## config.mk

```make
export PLATFORM = ihp-sg13g2
export DESIGN_NAME = mem_wb_stage
export DESIGN_NICKNAME = d
export VERILOG_FILES = /design/src/rtl/mem_wb_stage.sv
export SDC_FILE = /design/constraint.sdc
export NUM_CORES = 1
export LEC_CHECK = 0
export BUFFER_PORTS_ARGS = -buffer_cell sg13g2_buf_4
export CAP_MARGIN = 30
export CORE_MARGIN = 24
export CORE_UTILIZATION = 47
export CTS_CLUSTER_SIZE = 5
export DETAILED_ROUTE_END_ITERATION = 12
export GPL_TIMING_DRIVEN = 0
export PLACE_DENSITY_LB_ADDON = 0.3
export SYNTH_ARGS = -nofsm -noshare
export SYNTH_HDL_FRONTEND = slang
export SYNTH_SLANG_ARGS = --single-unit
```

## constraint.sdc

```tcl
create_clock -name sysclk -period 2.6 [get_ports sysclk]
set_input_delay 0 -clock sysclk [delete_from_list [all_inputs] [get_ports sysclk]]
set_output_delay 0 -clock sysclk [all_outputs]
set_load 0.1 [all_outputs]
```

## src/rtl/mem_wb_stage.sv

```systemverilog
// MEM/WB pipeline stage: latches EXE/MEM control, selects write-back data, drives RF write port, forwarding bus and retire counter.
// Latency: instruction on ex_* at edge k appears on rf_*/fwd_* during cycle k..k+1; load data is used in that same cycle.
// Backpressure: stall holds all wb state and captures load data once; flush squashes the WB slot (flush wins over stall).
module mem_wb_stage #(
  parameter int DATA_W      = 8,
  parameter int REG_ADDR_W  = 3,
  parameter int CNT_W       = 16,
  parameter bit ZERO_REG_EN = 1'b1
) (
  input  logic                  sysclk,
  input  logic                  rst_n,
  input  logic                  stall,
  input  logic                  flush,
  input  logic                  ex_valid,
  input  logic [DATA_W-1:0]     ex_alu_result,
  input  logic [REG_ADDR_W-1:0] ex_rd,
  input  logic                  ex_reg_write,
  input  logic                  ex_mem_to_reg,
  input  logic [DATA_W-1:0]     mem_read_data,
  output logic                  rf_we,
  output logic [REG_ADDR_W-1:0] rf_waddr,
  output logic [DATA_W-1:0]     rf_wdata,
  output logic                  fwd_valid,
  output logic [REG_ADDR_W-1:0] fwd_rd,
  output logic [DATA_W-1:0]     fwd_data,
  output logic [CNT_W-1:0]      retire_count
);

  logic                  wb_valid_q, wb_valid_d;
  logic                  wb_reg_write_q, wb_reg_write_d;
  logic                  wb_mem_to_reg_q, wb_mem_to_reg_d;
  logic [REG_ADDR_W-1:0] wb_rd_q, wb_rd_d;
  logic [DATA_W-1:0]     wb_alu_q, wb_alu_d;
  logic [DATA_W-1:0]     hold_data_q, hold_data_d;
  logic                  hold_vld_q, hold_vld_d;
  logic [CNT_W-1:0]      retire_q, retire_d;
  logic [DATA_W-1:0]     wb_data;
  logic                  rd_is_zero;

  // Next-state selection with priority flush > stall > advance.
  always_comb begin
    wb_valid_d      = wb_valid_q;
    wb_reg_write_d  = wb_reg_write_q;
    wb_mem_to_reg_d = wb_mem_to_reg_q;
    wb_rd_d         = wb_rd_q;
    wb_alu_d        = wb_alu_q;
    hold_data_d     = hold_data_q;
    hold_vld_d      = hold_vld_q;
    retire_d        = retire_q;
    if (flush) begin
      // Squashed instruction is dropped without being counted.
      wb_valid_d = 1'b0;
      hold_vld_d = 1'b0;
    end else if (stall) begin
      // Memory output is only valid on the first stalled edge, so sample it once.
      if (wb_valid_q && wb_mem_to_reg_q && !hold_vld_q) begin
        hold_data_d = mem_read_data;
        hold_vld_d  = 1'b1;
      end
    end else begin
      wb_valid_d      = ex_valid;
      wb_reg_write_d  = ex_reg_write;
      wb_mem_to_reg_d = ex_mem_to_reg;
      wb_rd_d         = ex_rd;
      wb_alu_d        = ex_alu_result;
      hold_vld_d      = 1'b0;
      if (wb_valid_q) begin
        retire_d = retire_q + 1'b1;
      end
    end
  end

  // Stage registers with asynchronous clear.
  always_ff @(posedge sysclk or negedge rst_n) begin
    if (!rst_n) begin
      wb_valid_q      <= 1'b0;
      wb_reg_write_q  <= 1'b0;
      wb_mem_to_reg_q <= 1'b0;
      wb_rd_q         <= '0;
      wb_alu_q        <= '0;
      hold_data_q     <= '0;
      hold_vld_q      <= 1'b0;
      retire_q        <= '0;
    end else begin
      wb_valid_q      <= wb_valid_d;
      wb_reg_write_q  <= wb_reg_write_d;
      wb_mem_to_reg_q <= wb_mem_to_reg_d;
      wb_rd_q         <= wb_rd_d;
      wb_alu_q        <= wb_alu_d;
      hold_data_q     <= hold_data_d;
      hold_vld_q      <= hold_vld_d;
      retire_q        <= retire_d;
    end
  end

  // Write-back mux and register-file / forwarding outputs.
  always_comb begin
    rd_is_zero = (wb_rd_q == '0);
    if (wb_mem_to_reg_q) begin
      wb_data = hold_vld_q ? hold_data_q : mem_read_data;
    end else begin
      wb_data = wb_alu_q;
    end
    rf_we     = wb_valid_q & wb_reg_write_q & ~(ZERO_REG_EN & rd_is_zero);
    rf_waddr  = wb_rd_q;
    rf_wdata  = wb_data;
    fwd_valid = rf_we;
    fwd_rd    = wb_rd_q;
    fwd_data  = wb_data;
  end

  assign retire_count = retire_q;

endmodule

```

==> results.md, run 1 <==
* Clock power frac at 0.143
* Setup_tns at 0 ns
* Switch Pwr at 0.000545 W
* Fin. Hold Viols at 0
* Tot Pwr at 0.00177 W
* Clock buffer depth at 2
* DRT Pass-1 Iters at 4
* Syn_nets at 189
* Worst-Margin Slew at 0.342 ns
* Post-CTS Hold Fix Bufs at 24
* Routed vias at 1425
* Switching Share at 0.307
* Htree depth at 3
* FF-to-FF Start: retire_count[5]
* Post-cts sizing count at 0
* Core area at 6590 sq um
* Vias/cell at 5.20
* GR Util All Layers at 0.0581
* Overflow after GRT at 0
* Pwr Density at 367 nW/um^2
* RSZ-0062 raised after global routing: false
* Skew-Pair Late Insertion Delay at 0.22 ns
* Tap Count at 0
* Full die area at 17300 sq um
* Arr. time, crit path at 1.37 ns
* Nets at 301
* #FFs+latches synth at 39
* Post-detail-place hpwl at 5460 um
* Clock transition at path regs at 0.04 ns
* Rel. slew slack at 0.864
* DRT iter0 DRCs at 97
* Fin crit period at 1.37 ns
* First-pass GRT wire length at 11100 um
* # clock sinks at 39
* VDD IR max at 2.34 mV
* Initial antenna violation count at 0
* P_leak at 151 nW
* CTS buffer count at 9
* Int Power at 0.00123 W
* Slowest cell on crit path: buf_1
* Most Frequent Cell on Critical Path: buf_1
* CTS tree: done
* Critical Path Fanout Max at 8
* Vias in the first global route at 1598
* Ratio of cells with drive above 1 in the final layout at 0.281
* GP Congestion at 0.558
* Setup Skew at 0.00436 ns
* Maxcap violations at 0
* Area growth, synth to finish at 47.6%
* Post-DRT Antenna Nets at 0
* Worst path cell trace: buf_1 > buf_1 > buf_1 > buf_1 > nor2_1 > a21oi_1 > buf_1 > buf_4
* Largest net degree at the start of global routing at 9
* Yosys cell types at 18
* Final core occ at 0.733
* Period utilization at 0.528
* Die outline height at 131 um
* Starting density of the core at 0.497
* Ports at 66
* Final setup viols at 0
* Fmax at 0.728 GHz
* Pins over their fanout limit at 0
* WL final at 7010 um
* CP bufs+invs at 6
* Num rows at 21
* Mapped Area at 3270 sq um
* WS Path Type: register to output port
* Mapped Cells at 163
* Sequential power share at 0.540
* PortBufs at 65
* Fin Hold WS at 0.104 ns
* CP Capture Type: output port
* Status: finished clean
* Cell family contributing the most delay on the critical path: buffers and inverters
* N_diodes at 0
* CTS root buf: buf_4
* Final Max Tran Viols at 0
* Worst path max stage delay at 0.18 ns
* Hold Path Class: input port to asynchronous set/reset pin
* Startpoint types: register
* DIE WIDTH at 131 um
* Worst path required time at 2.60 ns
* Combinational power share at 0.317
* Post-synthesis sequential area ratio at 0.583
* Average routed wire per standard cell at 25.6 um
* CP Launch Point: wb_mem_to_reg_q
* Yosys warns at 1
* Syn Area/Cell at 20.1 sq um
* DRC viols at 0
* Post-CTS setup buffer count at 0
[stage by stage]
step	instance area [sq um]	setup WS, ns	cells
after floorplan	3270	0.888	163
after global placement	4220	1.36	228
after detailed placement	4310	1.35	240
after CTS	4830	1.21	274
after global routing	4830	1.10	274
final	4830	1.23	274
[layout make-up]
type                    instances  area, sq um
plain buffers                  17          123
clock inverters                 1         5.44
fillers                       291         1760
flip-flops and latches         39         1910
inverters                       3         16.3
clock buffers                   9          131
repair buffers                101         1420
multi-input cells             104         1220
[kinds of logic after synthesis]
| kind of cell | Yosys count | share of synthesized area |
|---|---|---|
| simple gates | 49 | 0.137 |
| mux | 21 | 0.116 |
| flops | 39 | 0.583 |
| buf+inv | 20 | 0.0427 |
| compound gates | 18 | 0.0499 |
| xor+xnor | 16 | 0.0709 |
[synth_stat cells]
master,n,area share
mux2_1,21,0.12
xnor2_1,14,0.062
a21oi_1,18,0.050
nand2_1,8,0.018
buf_1,17,0.038
nor3_2,1,0.0050
inv_1,3,0.0050
nor3_1,4,0.011
nor4_2,1,0.0066
nand2b_1,2,0.0055
and2_1,11,0.030
nor2_1,10,0.022
dfrbpq_1,39,0.58
nand4_1,5,0.017
nor2_2,1,0.0033
nand3_1,5,0.014
and4_1,1,0.0044
xor2_1,2,0.0089
[cells in the final DEF (no fill, tap or decap)]
cell           count
a21oi_1           18
and2_1            11
and4_1             1
buf_1             29
buf_4             74
dfrbpq_1          39
dlygate4sd3_1     24
inv_1              4
mux2_1            21
nand2_1            8
nand2b_1           2
nand3_1            5
nand4_1            5
nor2_1            10
nor2_2             1
nor3_1             4
nor3_2             1
nor4_2             1
xnor2_1           14
xor2_1             2
[routing by layer]
layer | up-vias | wire, um | GRT usage
Metal5 | - | 0 | 0
Metal4 | 0 | 29 | 0
Metal3 | 8 | 3020 | 0.0916
Metal2 | 617 | 3960 | 0.147
Metal1 | 800 | - | -
[power groups by stage]
| stage | combinational, W | clock [W] | sequential, W |
|---|---|---|---|
| after global placement | 0.000530 | 0 | 0.000964 |
| after CTS | 0.000564 | 0.000258 | 0.000958 |
| final | 0.000562 | 0.000254 | 0.000958 |
| after global routing | 0.000586 | 0.000281 | 0.000967 |
| after floorplan | 0.000281 | 0 | 0.00106 |
| after detailed placement | 0.000540 | 0 | 0.000966 |
[worst paths after layout]
kind,end,slack (ns),cells past startpoint
setup / recovery,rf_wdata[6],1.23,8
hold reg to reg,retire_count[15],0.29,1
setup reg to reg,retire_count[14],1.27,4
min in group sysclk,retire_count[15],0.29,1
max in group asynchronous,retire_count[11],2.17,3
hold / removal,wb_reg_write_q,0.10,2
[registers in the layout, summed over array words and instances, names as in the netlist]
signal           cells
wb_reg_write_q       1
fwd_rd               3
hold_vld_q           1
wb_alu_q             8
wb_valid_q           1
wb_mem_to_reg_q      1
retire_count        16
hold_data_q          8
Note: power is estimated with default switching activity, not from simulation.
==> run 2: changes to the inputs <==
Settings changed: CORE_UTILIZATION 47 to 46.
Clock period 2.6 ns to 1.1 ns, I/O delays scaled along.
==> results.md, run 2 (synthesized netlist as in run 1, its figures left out) <==
* N_diodes at 0 (unchanged)
* Hold Path Origin: flush
* Starting density of the core at 0.491 (was 0.497)
* Routed vias at 1486 (was 1425)
* Reg2Reg Depth at 3 (was 4)
* Worst path max stage delay at 0.21 ns (was 0.18 ns)
* Largest net degree at the start of global routing at 9 (unchanged)
* Hold EP: hold_vld_q
* P_leak at 145 nW (was 151 nW)
* WL Metal2 at 4120 um (was 3960 um)
* Post-detail-place hpwl at 5480 um (was 5460 um)
* Hold Path Class: input port to register (was input port to asynchronous set/reset pin)
* GR Util All Layers at 0.0608 (was 0.0581)
* Hold path cells at 3
* CP bufs+invs at 5 (was 6)
* Post-DRT Antenna Nets at 0 (unchanged)
* Arr. time, crit path at 1.03 ns (was 1.37 ns)
* Startpoint types: register (unchanged)
* Worst path cell trace: buf_8 > inv_2 > buf_8 > a21oi_2 > a21oi_2 > buf_8 > buf_8 (was buf_1 > buf_1 > buf_1 > buf_1 > nor2_1 > a21oi_1 > buf_1 > buf_4)
* Pins over their fanout limit at 0 (unchanged)
* Clock transition at path regs at 0.05 ns (was 0.04 ns)
* DRT iter0 DRCs at 101 (was 97)
* Max Used Layer: Metal4 (unchanged)
* Final Max Tran Viols at 0 (unchanged)
* Full die area at 17500 sq um (was 17300 sq um)
* Area growth, synth to finish at 61.5% (was 47.6%)
* Overflow after GRT at 0 (unchanged)
* Metal4 wire length at 70 um (was 29 um)
* CP Launch Point: hold_vld_q (was wb_mem_to_reg_q)
* Maxcap violations at 0 (unchanged)
* Critical Path Fanout Max at 8 (unchanged)
* Initial antenna violation count at 0 (unchanged)
* Slowest cell on crit path: dfrbpq_2 (was buf_1)
* Fin crit period at 1.03 ns
* Setup Skew at 0.00728 ns (was 0.00436 ns)
* GP Congestion at 0.550 (was 0.558)
* WS Path Type: register to output port (unchanged)
* Final core occ at 0.793 (was 0.733)
* Setup_tns at 0 ns (unchanged)
* DR WL Metal3 at 3290 um (was 3020 um)
* Skew-Pair Late Insertion Delay at 0.22 ns (about the same)
* WL final at 7480 um (was 7010 um)
* Vias in the first global route at 1641 (was 1598)
* Rel. slew slack at 0.856 (was 0.864)
* Htree depth at 3 (unchanged)
* Max reg flops at 16 (unchanged)
* Status: finished clean (unchanged)
* Most frequent cells in the layout: buf_4, dlygate4sd3_1, dfrbpq_1 (was buf_4, dfrbpq_1, buf_1)
* Core area at 6670 sq um (was 6590 sq um)
* Ratio of cells with drive above 1 in the final layout at 0.441 (was 0.281)
* FF-to-FF Start: wb_valid_q (was retire_count[5])
* Fmax at 0.971 GHz
* Pwr Density at 851 nW/um^2 (was 367 nW/um^2)
* PortBufs at 65 (unchanged)
* CTS root buf: buf_4 (unchanged)
* Cell family contributing the most delay on the critical path: buffers and inverters (unchanged)
* CP Capture Type: output port (unchanged)
* Die outline height at 132 um (was 131 um)
* Tap Count at 0 (unchanged)
* Period utilization at 0.936
* Average routed wire per standard cell at 26.6 um (was 25.6 um)
* Num rows at 21 (unchanged)
* DRT Pass-1 Iters at 4 (unchanged)
* Most Frequent Cell on Critical Path: buf_8 (was buf_1)
* R2r setup slk at 0.10 ns (was 1.27 ns)
* # clock sinks at 39 (unchanged)
* Worst reg2reg endpoint: hold_data_q[5] (was retire_count[14])
* Clock buffer depth at 2 (unchanged)
* Worst path required time at 1.10 ns (was 2.60 ns)
* CTS tree: done (unchanged)
* Final setup viols at 0 (unchanged)
* First-pass GRT wire length at 11500 um (was 11100 um)
* DIE WIDTH at 132 um (was 131 um)
* Ports at 66 (unchanged)
* RSZ-0062 raised after global routing: false (unchanged)
* Fillcell total at 247 (was 291)
* Most common cell after layout, fill and taps aside: buf_4 (unchanged)
* Nets at 302 (was 301)
* Worst-Margin Slew at 0.362 ns (was 0.342 ns)
* VDD IR max at 7.19 mV (was 2.34 mV)
* Fin. Hold Viols at 0 (unchanged)
* Vias/cell at 5.29 (was 5.20)
* DRC viols at 0 (unchanged)
* CTS buffer count at 9 (unchanged)
## run 2: cell count changes in the layout (fill, tap and decap cells not counted), sizes merged
cell  change
buf       +7
## run 2: through the flow
step                power, W  hold WS (ns)  setup WS [ns]  instance area [sq um]  cells
finish               0.00450        0.0160         0.0705                   5290    281
global route         0.00466        0.0124        0.00929                   5290    281
CTS                  0.00451        0.0139        0.00996                   5250    281
detailed placement   0.00370         0.136        -0.0939                   4530    240
global placement     0.00367         0.136        -0.0279                   4440    228
floorplan            0.00330        0.0527        -0.0976                   3500    163
## run 2: worst max path at each step
stage	endpoint	cells past startpoint
2_1_floorplan	retire_count[14]	4
3_3_place_gp	retire_count[9]	4
3_5_place_dp	rf_wdata[6]	8
4_1_cts	fwd_data[7]	6
5_1_grt	rf_wdata[0]	7
6_report	rf_wdata[0]	7
## run 2: power breakdown
part	internal [W]	switching, W
clock network	0.000363	0.000323
registers	0.00219	0.0000954
logic	0.000598	0.000932
total	0.00315	0.00135
## run 2: tightest hold or removal path, delay by kind of cell
kind	cells	cell delay [ns]
and+or+nand+nor	1	0.10
buffers and inverters	1	0.07
AOI/OAI and AO/OA	1	0.04
## run 2: layout make-up
type,instances,area (sq um),share of cell area
Timing Repair Buffer,105,1610,0.305
Buffer,14,227,0.0429
Sequential cell,39,1940,0.366
Multi-Input combinational cell,104,1310,0.248
Clock buffer,15,174,0.0329
Clock inverter,1,5.44,0.00103
Inverter,3,18.1,0.00343
## run 2: timing repair
item | in CTS | in global routing
hold buffers | 24 | 0
gates resized for setup | 23 | 7
endpoints found under the setup margin | 20 | 27
gates cloned | 0 | 0
endpoints found under the hold margin | 23 | 0
setup buffers | 3 | 1
pin swaps | 3 | 2
## run 2: per-layer routing
layer,up-vias,GRT usage
Metal2,670,0.155
Metal3,8,0.0952
Metal5,-,0
Metal1,808,-
Metal4,0,0
==> run 3: changes to the inputs <==
Clock period 1.1 ns to 0.92 ns, I/O delays scaled along.
==> results.md, run 3 (synthesized netlist as in run 1, its figures left out) <==
* Final Max Tran Viols at 0 (unchanged)
* Tot Pwr at 0.00577 W (was 0.00450 W)
* Post-Place Worst Slack at -0.321 ns (was -0.0939 ns)
* Vias in the first global route at 1846 (was 1641)
* # clock sinks at 39 (unchanged)
* Post-detail-place hpwl at 6060 um (was 5480 um)
* Final setup viols at 26 (was 0)
* Ports at 66 (unchanged)
* Full die area at 17500 sq um (unchanged)
* Average routed wire per standard cell at 31.3 um (was 26.6 um)
* Final core occ at 0.893 (was 0.793)
* Clock buffer depth at 2 (unchanged)
* DRC viols at 0 (unchanged)
* Fillcell total at 165 (was 247)
* P_leak at 128 nW (was 145 nW)
* Startpoint types: register (unchanged)
* Die outline height at 132 um (unchanged)
* Largest net degree at the start of global routing at 9 (unchanged)
* Starting density of the core at 0.491 (unchanged)
* PortBufs at 65 (unchanged)
* Slowest cell on crit path: dfrbpq_2 (unchanged)
* Fin crit period at 1.01 ns
* Final Non-Filler Cells at 305 (was 281)
* Critical Path Fanout Max at 4 (was 8)
* Rel. slew slack at 0.905 (was 0.856)
* CTS buffer count at 9 (unchanged)
* GR Util All Layers at 0.0734 (was 0.0608)
* Maxcap violations at 0 (unchanged)
* Area growth, synth to finish at 81.8% (was 61.5%)
* Num rows at 21 (unchanged)
* GP Congestion at 0.557 (was 0.550)
* Hold path cells at 3 (unchanged)
* Final worst slack at -0.0867 ns (was 0.0705 ns)
* Failing checks: setup timing
* Ratio of cells with drive above 1 in the final layout at 0.475 (was 0.441)
* Pwr Density at 968 nW/um^2 (was 851 nW/um^2)
* DRT iter0 DRCs at 82 (was 101)
* Max reg flops at 16 (unchanged)
* Cell family contributing the most delay on the critical path: simple AND/OR/NAND/NOR gates (was buffers and inverters)
* Worst path max stage delay at 0.21 ns (about the same)
* Setup_tns at -1.00 ns (was 0 ns)
* RSZ-0062 raised after global routing: true (was false)
* CP Capture Type: register (was output port)
* Most frequent cells in the layout: buf_4, buf_1, dlygate4sd3_1 (was buf_4, dlygate4sd3_1, dfrbpq_1)
* CTS tree: done (unchanged)
* Overflow after GRT at 0 (unchanged)
* Core area at 6670 sq um (unchanged)
* Vias/cell at 5.67 (was 5.29)
* Pins over their fanout limit at 0 (unchanged)
* Fmax at 0.993 GHz
* First-pass GRT wire length at 13900 um (was 11500 um)
* DIE WIDTH at 132 um (unchanged)
* CTS root buf: buf_4 (unchanged)
* WL final at 9550 um (was 7480 um)
* WS Path Type: register to register (was register to output port)
* N_diodes at 0 (unchanged)
* Worst path depth at 6 (was 7)
* Worst path required time at 1.02 ns (was 1.10 ns)
* Most common cell after layout, fill and taps aside: buf_4 (unchanged)
* Nets at 326 (was 302)
* Setup Skew at 0.00463 ns (was 0.00728 ns)
* Clock transition at path regs at 0.05 ns (about the same)
* Worst-Margin Slew at 0.239 ns (was 0.362 ns)
* Arr. time, crit path at 1.11 ns (was 1.03 ns)
* Worst path cell trace: and2_2 > nand4_1 > buf_2 > buf_1 > nor3_2 > xnor2_1 (was buf_8 > inv_2 > buf_8 > a21oi_2 > a21oi_2 > buf_8 > buf_8)
* Fin. Hold Viols at 0 (unchanged)
* Post-DRT Antenna Nets at 0 (unchanged)
* VDD IR max at 6.93 mV (was 7.19 mV)
* Routed vias at 1728 (was 1486)
* Period utilization at 1.09
* Reg2Reg Depth at 6 (was 3)
* Htree depth at 3 (unchanged)
* Hold Path Class: input port to register (unchanged)
* Initial antenna violation count at 0 (unchanged)
* Placed instance count at 240 (unchanged)
* Status: complete, but fails checks (was finished clean)
* CP bufs+invs at 2 (was 5)
* DRT Pass-1 Iters at 4 (unchanged)
* Tap Count at 0 (unchanged)
* Skew-Pair Late Insertion Delay at 0.23 ns (was 0.22 ns)
run 3: cell types whose count changed in the layout (fill, tap and decap cells not counted), sizes merged:
cell,delta
buf,+24
run 3: final timing paths:
path / startpoint / to / slack (ns)
min: flush / hold_vld_q / 0.02
min reg2reg: retire_count[15] / retire_count[15] / 0.31
min in group asynchronous: rst_n / retire_count[15] / 0.14
max: wb_valid_q / retire_count[10] / -0.09
max reg2reg: wb_valid_q / retire_count[10] / -0.09
max in group asynchronous: rst_n / fwd_rd[1] / 0.22
run 3: layout make-up:
| type | instances | area, sq um | area share |
|---|---|---|---|
| repair buffers | 128 | 2140 | 0.360 |
| flip-flops and latches | 39 | 1940 | 0.326 |
| multi-input cells | 104 | 1370 | 0.230 |
| plain buffers | 15 | 296 | 0.0497 |
| clock buffers | 15 | 174 | 0.0293 |
| inverters | 3 | 29.0 | 0.00488 |
| clock inverters | 1 | 5.44 | 0.000914 |
run 3: repair_timing:
action / in CTS / in global routing
setup buffers: 9 / 18
endpoints found under the hold margin: 23 / 0
endpoints found under the setup margin: 37 / 29
pin swaps: 15 / 19
gates resized for setup: 46 / 16
hold buffers: 24 / 0
run 3: through the flow:
| stage | area [sq um] | hold slack (ns) |
|---|---|---|
| 6_report | 5950 | 0.0209 |
| 3_3_place_gp | 4550 | 0.138 |
| 5_1_grt | 5950 | 0.0181 |
| 2_1_floorplan | 3610 | 0.0527 |
| 4_1_cts | 5760 | 0.00862 |
| 3_5_place_dp | 4640 | 0.138 |
run 3: routing by layer:
layer	part of all wire	wire [um]	up-vias	track usage
Metal1	-	-	859	-
Metal2	0.56	5340	845	0.191
Metal3	0.41	3950	24	0.107
Metal4	0.028	266	0	0.00603
Metal5	0	0	-	0
run 3: worst reg2reg max path: stages (launching register included):
cell and delay (ns):
dfrbpq_2 0.21, and2_2 0.12, nand4_1 0.12, buf_2 0.14
buf_1 0.09, nor3_2 0.10, xnor2_1 0.12
run 3: power breakdown:
group | internal (W) | switching [W]
combinational | 0.000965 | 0.00123
clock | 0.000436 | 0.000423
sequential | 0.00261 | 0.000100
